**config.mk**
```make
export PLATFORM = ihp-sg13g2
export DESIGN_NAME = cic_comb
export DESIGN_NICKNAME = d
export VERILOG_FILES = /design/src/rtl/cic_comb_pkg.sv /design/src/rtl/cic_comb.sv
export SDC_FILE = /design/constraint.sdc
export NUM_CORES = 1
export LEC_CHECK = 0
export ABC_AREA = 1
export ABC_CLOCK_PERIOD_IN_PS = 2900
export BUFFER_PORTS_ARGS = -buffer_cell sg13g2_buf_2
export CAP_MARGIN = 20
export CORE_UTILIZATION = 53
export DETAILED_ROUTE_END_ITERATION = 8
export MAX_ROUTING_LAYER = Metal4
export PLACE_DENSITY = 0.77
export SETUP_SLACK_MARGIN = 0.3
export SLEW_MARGIN = 25
export SYNTH_ARGS = -nofsm -noshare
export SYNTH_HDL_FRONTEND = slang
export SYNTH_SLANG_ARGS = --single-unit
```
**constraint.sdc**
```tcl
create_clock -name clk -period 2.9 [get_ports clk]
set_clock_uncertainty 0.05 [all_clocks]
set_input_delay 0.145 -clock clk [delete_from_list [all_inputs] [get_ports clk]]
set_output_delay 0.145 -clock clk [all_outputs]
set_load 0.1 [all_outputs]
```
**src/rtl/cic_comb_pkg.sv**
```systemverilog
// cic_comb_pkg
// Shared defaults and helpers for the CIC comb section.
//   N_DEF / M_DEF : default input / output widths
//   R_DEF         : default decimation ratio
//   D_DEF         : default differential delay
//   cnt_width()   : decimation counter width, never narrower than 1 bit
package cic_comb_pkg;

    localparam int N_DEF = 17;
    localparam int M_DEF = 17;
    localparam int R_DEF = 4;
    localparam int D_DEF = 1;

    // r == 1 still needs a 1-bit counter so the compare logic stays uniform
    function automatic int cnt_width(input int ratio);
        return (ratio > 1) ? $clog2(ratio) : 1;
    endfunction

endpackage

```
**src/rtl/cic_comb.sv**
```systemverilog
// cic_comb
// Decimating comb stage of a CIC filter. Samples the integrator output once
// every r clocks, subtracts the value sampled d decimated samples earlier and
// presents the m MSBs of the wrapped difference.
//   clk : clock, all state updates on posedge
//   clr : asynchronous active-high reset
//   in  : n-bit signed integrator output, one sample per clk
//   out : m-bit signed decimated comb result (registered)
//   str : one-cycle strobe, high while out holds a freshly updated value
module cic_comb
    import cic_comb_pkg::*;
#(
    parameter int n = N_DEF,
    parameter int m = M_DEF,
    parameter int r = R_DEF,
    parameter int d = D_DEF
)
(
    input  logic                clk,
    input  logic                clr,
    input  logic signed [n-1:0] in,
    output logic signed [m-1:0] out,
    output logic                str
);

    localparam int            CW       = cnt_width(r);
    localparam logic [CW-1:0] CNT_LAST = CW'(r - 1);

    logic [CW-1:0]       cnt;
    logic                sample;
    logic signed [n-1:0] diff;

    // With r == 1 the counter is pinned at 0 == CNT_LAST, so every edge samples.
    assign sample = (cnt == CNT_LAST);

    always_ff @(posedge clk or posedge clr) begin
        if (clr) begin
            cnt <= '0;
        end else if (sample) begin
            cnt <= '0;
        end else begin
            cnt <= cnt + 1'b1;
        end
    end

    // Delay line: stage 0 holds the newest sample, stage d-1 the oldest.
    for (genvar k = 0; k < d; k++) begin : g_dl
        logic signed [n-1:0] q;
        if (k == 0) begin : g_head
            always_ff @(posedge clk or posedge clr) begin
                if (clr) begin
                    q <= '0;
                end else if (sample) begin
                    q <= in;
                end
            end
        end else begin : g_tap
            always_ff @(posedge clk or posedge clr) begin
                if (clr) begin
                    q <= '0;
                end else if (sample) begin
                    q <= g_dl[k-1].q;
                end
            end
        end
    end

    // Modular subtraction: integrator overflow cancels out here.
    assign diff = in - g_dl[d-1].q;

    // Arithmetic shift then truncate keeps exactly diff[n-1:n-m], no rounding.
    always_ff @(posedge clk or posedge clr) begin
        if (clr) begin
            out <= '0;
            str <= 1'b0;
        end else begin
            str <= sample;
            if (sample) begin
                out <= m'(diff >>> (n - m));
            end
        end
    end

endmodule
```
==> flow_metrics.tcl, run 1 <==
set metrics [dict create \
    gp_congestion 0.559 \
    layout_commonest_cell "nand2_1" \
    h-tree-depth 3 \
    min_period_ns 1.77 \
    synth_comb_area_leader "simple AND/OR/NAND/NOR gates" \
    yosys_warnings 1 \
    drt-initial-drc-count 74 \
    r2r_start "g_dl[0].q[0]" \
    cp_data_arrival_time_ns 1.83 \
    netlist.area_leader.share 0.485 \
    n_antenna_cell 0 \
    layout_setup_ws_ns 1.13 \
    peakVddDrop_v 0.00151 \
    finalSetupTns_ns 0 \
    drv_fanout 0 \
    dp_hpwl_mm 4.57 \
    wl_per_cell_um 18.7 \
    fin_cells 307 \
    place_inst 295 \
    hold_buffers 0 \
    yosys.area_share.simple 0.252 \
    yosys-top-cells-area "dfrbpq_1 (49%), nand2_1 (8.0%), a21oi_1 (6.6%)" \
    grt_max_degree 9 \
    r2r_end "out[15]" \
    hold_violations 0 \
    core_region_area_mm2 0.00663 \
    route.detailed.drc 0 \
    wl_metal2_mm 3.24 \
    vias 1621 \
    die_w_um 119 \
    postCtsSetupRepairBufs 0 \
    grt_pass1_vias 1701 \
    synthMuxAreaShare 0.00486 \
    dieArea_mm2 0.0142 \
    synth_area_mm2 0.00374 \
    finalCritPeriodShare 0.611 \
    clock.fmax_ghz 0.564 \
    critical_path_class "reg2reg" \
    syn-instance-count 252 \
    synth.distinct_cells 23 \
    antenna_found_initial 0 \
    viasPerCell 5.28 \
    end_kind "flip-flop" \
    rows 21 \
    final_cell_mix "nand2_1 (41), dfrbpq_1 (37), buf_2 (36), a21oi_1 (27), inv_1 (26)" \
    start_kind "flip-flop" \
    synth-xor-area-share 0.0699 \
    fin_area_mm2 0.00424 \
    cts_resized 0 \
    num-nets-final 325 \
    post-place-ws_ns 1.13 \
    critical_path.max_fanout 3 \
    worstMarginPinSlew_ns 0.237 \
    syn_to_final_growth_pct 13.4 \
    ys_seq_elements 37 \
    nWellTaps 0 \
    syn_nets 271 \
    grt_first_pass_wirelength_mm 9.32 \
    p_leak_nw 170 \
    slew_headroom 0.905 \
    maxSlewViolCount 0 \
    final-setup-viol-count 0 \
    io_pins 37 \
    cts_root_buf "buf_4" \
    initial_utilization 0.563 \
    clock_path_buffers 2 \
    gr-usage-all-layers 0.0841 \
    ant_nets 0 \
    postSynthAreaPerCell_um2 14.8 \
    status "finished clean" \
    placed_area_mm2 0.00409 \
    rrSetupSlack_ns 1.13 \
    cts_sinks 37 \
    powerDensity_mw_per_mm2 301 \
    clock_latency_ns 0.22 \
    r2r_cells 21 \
    wl_metal3_mm 2.41 \
    cts_tree "done" \
    p_total_w 0.00127 \
    seq_area_frac_synth 0.485 \
    ys.flop_type "dfrbpq_1" \
    clk_pin_slew_ns 0.04 \
    rsz0062_at_grt "no" \
    maxCapViolCount 0 \
    synth_compound_area_frac 0.118 \
    wl_mm 5.74 \
    numCtsBuffers 9 \
    dr_wl_metal4_um 89 \
    cp.required_ns 2.96 \
    port_buffers 36 \
    hp-class "in2reg" \
    grt_overflow 0 \
    drive_gt1_frac 0.248 \
    die_h_um 119 \
    yosys.area.top_type "dfrbpq_1" \
    drtPass1Iterations 4 \
    crit_start "g_dl[0].q[0]" \
    crit_path_end "out[15]" \
]
## worst max-delay path: stages (launching register included)
cell	delay, ns
dfrbpq_1	0.19
inv_4	0.03
nor2_2	0.03
o21ai_1	0.16
nand2_2	0.09
nand2_2	0.04
nand3_1	0.13
nand2_2	0.06
nand3_1	0.12
nand2_2	0.07
nand2_2	0.05
nand2_2	0.04
nand3_1	0.11
nand2_2	0.06
nand3_1	0.10
nand2_2	0.06
nand2_2	0.06
nand2_2	0.04
nand2_2	0.05
nand2_2	0.03
nand3_1	0.06
nand2_1	0.04
## through the flow
step	hold slack, ns	utilization
floorplan	0.198	-
global placement	0.211	0.617
detailed placement	0.210	0.617
CTS	0.0490	0.639
global route	0.0381	0.639
finish	0.0567	0.639
## per-layer routing
layer,up-vias,part of all wire,GRT usage
Metal5,-,0,-
Metal4,0,0.016,0
Metal3,19,0.42,0.0941
Metal2,669,0.56,0.155
Metal1,933,-,-
## layout make-up
| class | instances | area [µm²] |
|---|---|---|
| fill | 360 | 2390 |
| sequential | 37 | 1810 |
| multi-input combinational | 178 | 1660 |
| timing repair buffer | 50 | 428 |
| inverter | 30 | 187 |
| clock buffer | 9 | 131 |
| clock inverter | 3 | 16.3 |
## cells in the mapped netlist (2+ instances only)
cell,count
nor2_1,22
nand2b_1,7
a21oi_1,27
o21ai_1,18
nand3_1,11
nand2_1,41
inv_1,23
a22oi_1,3
nor2b_1,5
xnor2_1,16
dfrbpq_1,37
xor2_1,2
buf_1,5
inv_2,4
nand2_2,19
nor2_2,3
inv_4,3
## worst min-delay path by stage
stage / startpoint / to / cells past startpoint
3_5_place_dp: cnt[0] / cnt[0] / 1
6_report: in[8] / g_dl[0].q[8] / 3
2_1_floorplan: cnt[0] / cnt[0] / 1
4_1_cts: in[8] / g_dl[0].q[8] / 3
5_1_grt: in[14] / g_dl[0].q[14] / 3
3_3_place_gp: cnt[1] / cnt[1] / 1
## registers in the layout, summed over array words and instances (netlist names)
signal  flops
g_dl.q     17
cnt         2
str         1
out        17
## report_power, final
group          total [W]  internal, W  switching, W
clock           0.000233     0.000117      0.000116
sequential      0.000753     0.000734     0.0000190
combinational   0.000288    0.0000754      0.000212
## kinds of logic after synthesis
family,count (synthesis)
buffers and inverters,37
multiplexers,1
AND/OR/NAND/NOR,111
XOR/XNOR,18
AO/OA/AOI/OAI,48
flip-flops,37
No activity file was read; power rests on OpenSTA's default activity.
==> run 2: changes to the inputs <==
--- a/config.mk
+++ b/config.mk
@@ -6,7 +6,7 @@
 export NUM_CORES = 1
 export LEC_CHECK = 0
 export ABC_AREA = 1
-export ABC_CLOCK_PERIOD_IN_PS = 2900
+export ABC_CLOCK_PERIOD_IN_PS = 1650
 export BUFFER_PORTS_ARGS = -buffer_cell sg13g2_buf_2
 export CAP_MARGIN = 20
 export CORE_UTILIZATION = 53
==> constraint.sdc (replaced) <==
create_clock -name clk -period 1.65 [get_ports clk]
set_clock_uncertainty 0.05 [all_clocks]
set_input_delay 0.0825 -clock clk [delete_from_list [all_inputs] [get_ports clk]]
set_output_delay 0.0825 -clock clk [all_outputs]
set_load 0.1 [all_outputs]
==> run 2 against run 1 <==
  * Register-to-register slack worse by 1.3 ns
  * Die area unchanged
  * Critical endpoint is now out[3]
  * Utilization up 6.0 points
  * The flow now finishes with violations (negative setup slack)
  * Global-route usage increased by 1.2 points
  * Combinational power increased by 96%
  * Final area up 9.4%
==> flow_metrics.tcl, run 2 (synthesized netlist as in run 1, its figures left out) <==
set metrics [dict create \
    hold_violations 0 \
    maxCapViolCount 0 \
    final_cell_mix "buf_1 (58), nand2_1 (39), buf_2 (39), dfrbpq_1 (35), inv_1 (26)" \
    gp_congestion 0.569 \
    grt_max_degree 9 \
    crit_chain "inv_4 -> nor2_2 -> o21ai_1 -> nand2_2 -> buf_1 -> buf_1 -> buf_1 -> buf_1 -> buf_1 -> buf_1 -> buf_1 -> buf_1 -> buf_1 -> buf_2 -> buf_2 -> buf_1 -> buf_1 -> o21ai_1 -> xnor2_1 -> a21oi_1" \
    critical_path.max_fanout 3 \
    h-tree-depth 3 \
    num-nets-final 370 \
    port_buffers 36 \
    critPathMaxStageDelay_ns 0.19 \
    drive_gt1_frac 0.242 \
    grtUsagemetal2 0.179 \
    wl_mm 6.57 \
    ant_nets 0 \
    min_period_ns 1.78 \
    io_pins 37 \
    cts_sinks 37 \
    powerDensity_mw_per_mm2 504 \
    reg_top3 "g_dl.q x17, out x17, cnt x2" \
    cts_root_buf "buf_4" \
    antenna_found_initial 0 \
    maxSlewViolCount 0 \
    route.detailed.drc 0 \
    p_total_w 0.00233 \
    n_antenna_cell 0 \
    cp.required_ns 1.70 \
    fin_cells 356 \
    r2r_start "g_dl[0].q[1]" \
    syn_to_final_growth_pct 24.1 \
    clock.fmax_ghz 0.562 \
    critical_path_class "reg2reg" \
    grt_use_metal3 0.106 \
    grt_first_pass_wirelength_mm 11.0 \
    rsz0062_at_grt "yes" \
    slowest_stage "dfrbpq_2" \
    final-setup-viol-count 5 \
    worstMarginPinSlew_ns 0.236 \
    hp-class "in2reg" \
    start_kind "flip-flop" \
    status "complete, but fails checks" \
    cts_tree "done" \
    dieArea_mm2 0.0142 \
    wl_per_cell_um 18.4 \
    place_inst 308 \
    core_region_area_mm2 0.00663 \
    dp_hpwl_mm 4.83 \
    layout_commonest_cell "buf_1" \
    grt_use_metal4 0 \
    drt-initial-drc-count 76 \
    initial_utilization 0.563 \
    violations "negative setup slack" \
    clock_latency_ns 0.22 \
    gr-usage-all-layers 0.0961 \
    critPathMostFrequentCell "buf_1" \
    peakVddDrop_v 0.00654 \
    clk_pin_slew_ns 0.04 \
    viasPerCell 5.24 \
    p_leak_nw 150 \
    rows 21 \
    nWellTaps 0 \
    grt_pass1_vias 1910 \
    top_usage_layer "Metal2" \
    die_h_um 119 \
    finalCritPeriodShare 1.08 \
    cp_data_arrival_time_ns 1.83 \
    hp-start "in[0]" \
    numCtsBuffers 9 \
    layout_setup_ws_ns -0.130 \
    drtPass1Iterations 4 \
    slew_headroom 0.906 \
    die_w_um 119 \
    end_kind "flip-flop" \
    clock_path_buffers 2 \
    vias 1865 \
    crit_start "g_dl[0].q[1]" \
    drv_fanout 0 \
    grt_overflow 0 \
]
==> run 2: where the power goes <==
part | total [W] | internal, W | switching, W
Combinational | 0.000564 | 0.000166 | 0.000398
Sequential | 0.00133 | 0.00129 | 0.0000345
Clock | 0.000446 | 0.000232 | 0.000213
Total | 0.00233 | 0.00169 | 0.000645
==> run 2: routing by layer <==
layer / share of wire / routed length, µm
Metal4: 0.019 / 128
Metal5: 0 / 0
Metal2: 0.57 / 3770
Metal3: 0.41 / 2670
==> run 2: worst max-delay path: cells and delay by family (launching register included) <==
family | cells | cell delay [ns]
buffers and inverters | 14 | 0.90
flip-flops | 1 | 0.19
AND/OR/NAND/NOR | 2 | 0.12
AO/OA/AOI/OAI | 3 | 0.27
XOR/XNOR | 1 | 0.11
==> run 2: what timing repair did <==
item                                    4_1_cts  5_1_grt
hold buffers                                  1        0
setup buffers                                28        3
hold endpoints to repair                      1        0
pin swaps                                     5        5
endpoints found under the setup margin        8       13
gates resized for setup                       1        7
==> run 2: worst paths after layout <==
check,slack (ns),depth (start not counted),endpoint
worst max-delay path,-0.13,20,out[3]
worst min register to register,0.22,1,cnt[1]
worst min-delay path,0.02,3,g_dl[0].q[0]
worst max register to register,-0.13,20,out[3]
max in group asynchronous,0.92,4,out[8]
min in group asynchronous,0.18,2,cnt[1]
==> run 2: area by class of cell <==
| class | instances | area, µm² |
|---|---|---|
| repair buffers | 95 | 777 |
| multi-input cells | 178 | 1680 |
| clock buffers | 13 | 160 |
| flip-flops and latches | 37 | 1820 |
| inverters | 30 | 187 |
| fillers | 342 | 1990 |
| clock inverters | 3 | 16.3 |
==> run 2: through the flow <==
step / hold slack [ns] / TNS, ns / setup slack, ns / area, µm² / util
floorplan: 0.138 / 0 / 0.0667 / 3740 / -
global placement: 0.209 / 0 / 0.00390 / 4190 / 0.632
detailed placement: 0.211 / -0.0392 / -0.0391 / 4190 / 0.632
CTS: 0.00426 / -0.0473 / -0.0244 / 4590 / 0.692
global route: 0.00809 / -1.43 / -0.241 / 4640 / 0.699
finish: 0.0152 / -0.264 / -0.130 / 4640 / 0.699
==> run 3: changes to the inputs <==
--- a/config.mk
+++ b/config.mk
@@ -7,12 +7,12 @@
 export LEC_CHECK = 0
 export ABC_AREA = 1
 export ABC_CLOCK_PERIOD_IN_PS = 1650
-export BUFFER_PORTS_ARGS = -buffer_cell sg13g2_buf_2
 export CAP_MARGIN = 20
 export CORE_UTILIZATION = 53
 export DETAILED_ROUTE_END_ITERATION = 8
+export DONT_BUFFER_PORTS = 1
 export MAX_ROUTING_LAYER = Metal4
-export PLACE_DENSITY = 0.77
+export PLACE_DENSITY = 0.71
 export SETUP_SLACK_MARGIN = 0.3
 export SLEW_MARGIN = 25
 export SYNTH_ARGS = -nofsm -noshare
==> run 3 against run 2 <==
  * The flow still finishes with violations (negative setup slack)
  * Via count increased by 10%
  * Die area unchanged
  * Critical path depth increased by 2
  * Sequential power increased by 7%
  * First-iteration DRC count increased by 39%
  * Clock power decreased by 7.0%
  * Sequential cell count unchanged
  * Final area increased by 4.0%
  * Critical path type unchanged
  * Largest power group unchanged
==> flow_metrics.tcl, run 3 (synthesized netlist as in run 1, its figures left out) <==
set metrics [dict create \
    status "complete, but fails checks" \
    violations "negative setup slack" \
    cp.required_ns 1.70 \
    core_region_area_mm2 0.00663 \
    p_leak_nw 148 \
    route.detailed.drc 0 \
    dieArea_mm2 0.0142 \
    min_period_ns 1.96 \
    layout_commonest_cell "buf_1" \
    slew_headroom 0.821 \
    clock_path_buffers 2 \
    start_kind "flip-flop" \
    final_cell_mix "buf_1 (73), nand2_1 (38), dfrbpq_1 (35), a21oi_1 (27), inv_1 (26)" \
    cts_root_buf "buf_4" \
    ant_nets 0 \
    cts_tree "done" \
    nWellTaps 0 \
    critPathMostFrequentCell "buf_1" \
    drt-initial-drc-count 106 \
    peakVddDrop_v 0.00397 \
    fin_cells 366 \
    placed_area_mm2 0.00394 \
    antenna_found_initial 0 \
    die_h_um 119 \
    rrSetupSlack_ns -0.31 \
    p_seq_frac 0.610 \
    grt_pass1_vias 2008 \
    die_w_um 119 \
    grt_first_pass_wirelength_mm 12.5 \
    hold_slack_ns 0.0334 \
    critical_path_class "reg2reg" \
    reg_top3 "g_dl.q x17, out x17, cnt x2" \
    drv_fanout 0 \
    slowest_stage "dfrbpq_2" \
    dr_wl_metal4_um 845 \
    maxSlewViolCount 0 \
    maxCapViolCount 0 \
    io_pins 37 \
    n_antenna_cell 0 \
    h-tree-depth 3 \
    clock.fmax_ghz 0.509 \
    swShare 0.281 \
    r2r_cells 22 \
    r2r_end "out[3]" \
    r2r_start "g_dl[0].q[1]" \
    initial_utilization 0.563 \
    critical_path.max_fanout 3 \
    port_buffers 0 \
    wl_metal3_mm 3.02 \
    cp_data_arrival_time_ns 2.01 \
    wl_metal2_mm 4.39 \
    wl_mm 8.26 \
    numCtsBuffers 9 \
    fin_area_mm2 0.00482 \
    drive_gt1_frac 0.172 \
    p_clk_frac 0.179 \
    vias 2060 \
    dp_hpwl_mm 4.81 \
    hp-class "in2reg" \
    p_int_w 0.00167 \
    worstMarginPinSlew_ns 0.448 \
    syn_to_final_growth_pct 29.0 \
    cts_sinks 37 \
    rsz0062_at_grt "yes" \
    crit_chain "inv_4 -> nor2_2 -> o21ai_1 -> buf_1 -> nand2_2 -> buf_1 -> buf_2 -> buf_2 -> buf_1 -> buf_1 -> buf_1 -> buf_1 -> buf_1 -> buf_1 -> buf_1 -> buf_1 -> buf_1 -> buf_1 -> buf_1 -> o21ai_1 -> xnor2_1 -> a21oi_1" \
    grt_max_degree 9 \
    min_to "out[5]" \
    gr-usage-all-layers 0.112 \
    num-nets-final 384 \
    final-setup-viol-count 10 \
    p_total_w 0.00232 \
    powerDensity_mw_per_mm2 481 \
    end_kind "flip-flop" \
    final_core_util 0.727 \
    clock_latency_ns 0.22 \
    clk_pin_slew_ns 0.04 \
    hold_violations 0 \
    p_switching_w 0.000652 \
    layout_setup_ws_ns -0.314 \
    hold_path_depth 3 \
    drtPass1Iterations 4 \
    finalCritPeriodShare 1.19 \
    rows 21 \
    wl_per_cell_um 22.6 \
    critPathMaxStageDelay_ns 0.20 \
    viasPerCell 5.63 \
    gp_congestion 0.572 \
    power.share.combinational 0.210 \
    place_inst 283 \
    hp-start "in[5]" \
    grt_overflow 0 \
]
run 3: cell types whose count changed in the layout (fill, tap and decap cells not counted), sizes merged:
cell	before	now
buf	107	99
dlygate4sd3	1	19
run 3: metal layers:
metal | GRT usage | vias up | part of all wire
Metal5 | - | - | 0
Metal4 | 0.00907 | 0 | 0.10
Metal3 | 0.109 | 112 | 0.37
Metal2 | 0.219 | 898 | 0.53
Metal1 | - | 1050 | -
run 3: what timing repair did:
action / 4_1_cts / 5_1_grt
pin swaps: 2 / 5
gates resized for setup: 3 / 19
hold buffers: 19 / 0
hold endpoints to repair: 18 / 0
setup endpoints to repair: 8 / 13
setup buffers: 46 / 6
run 3: worst max path at each step:
| stage | slack, ns | endpoint | start |
|---|---|---|---|
| after floorplan | 0.07 | out[16] | g_dl[0].q[1] |
| after global placement | -0.02 | out[16] | g_dl[0].q[1] |
| after detailed placement | -0.1 | out[16] | g_dl[0].q[1] |
| after CTS | -0.03 | out[16] | g_dl[0].q[0] |
| after global routing | -0.40 | out[3] | g_dl[0].q[1] |
| final | -0.31 | out[3] | g_dl[0].q[1] |
run 3: per-stage QoR:
| stage | setup TNS, ns | worst slack [ns] |
|---|---|---|
| 2_1_floorplan | 0 | 0.0667 |
| 3_3_place_gp | -0.0185 | -0.0185 |
| 3_5_place_dp | -0.182 | -0.0961 |
| 4_1_cts | -0.0555 | -0.0341 |
| 5_1_grt | -3.52 | -0.401 |
| 6_report | -2.18 | -0.314 |
run 3: critical path: cells and delay by family (launching register included):
kind	cells	cell delay, ns
AO/OA/AOI/OAI	3	0.30
XOR/XNOR	1	0.13
buffers and inverters	16	1.06
flip-flops	1	0.20
AND/OR/NAND/NOR	2	0.10
run 3: power by group through the flow:
stage          clock network (W)  registers, W  logic [W]
4_1_cts                 0.000421       0.00142   0.000453
3_5_place_dp                   0       0.00143   0.000386
2_1_floorplan                  0       0.00157   0.000166
6_report                0.000415       0.00142   0.000488
5_1_grt                 0.000465       0.00142   0.000523
3_3_place_gp                   0       0.00143   0.000379
run 3: area by class of cell:
type                    instances  area (µm²)
fillers                       302        1810
flip-flops and latches         37        1820
clock inverters                 3        16.3
multi-input cells             178        1680
repair buffers                109         994
inverters                      30         187
clock buffers                   9         131
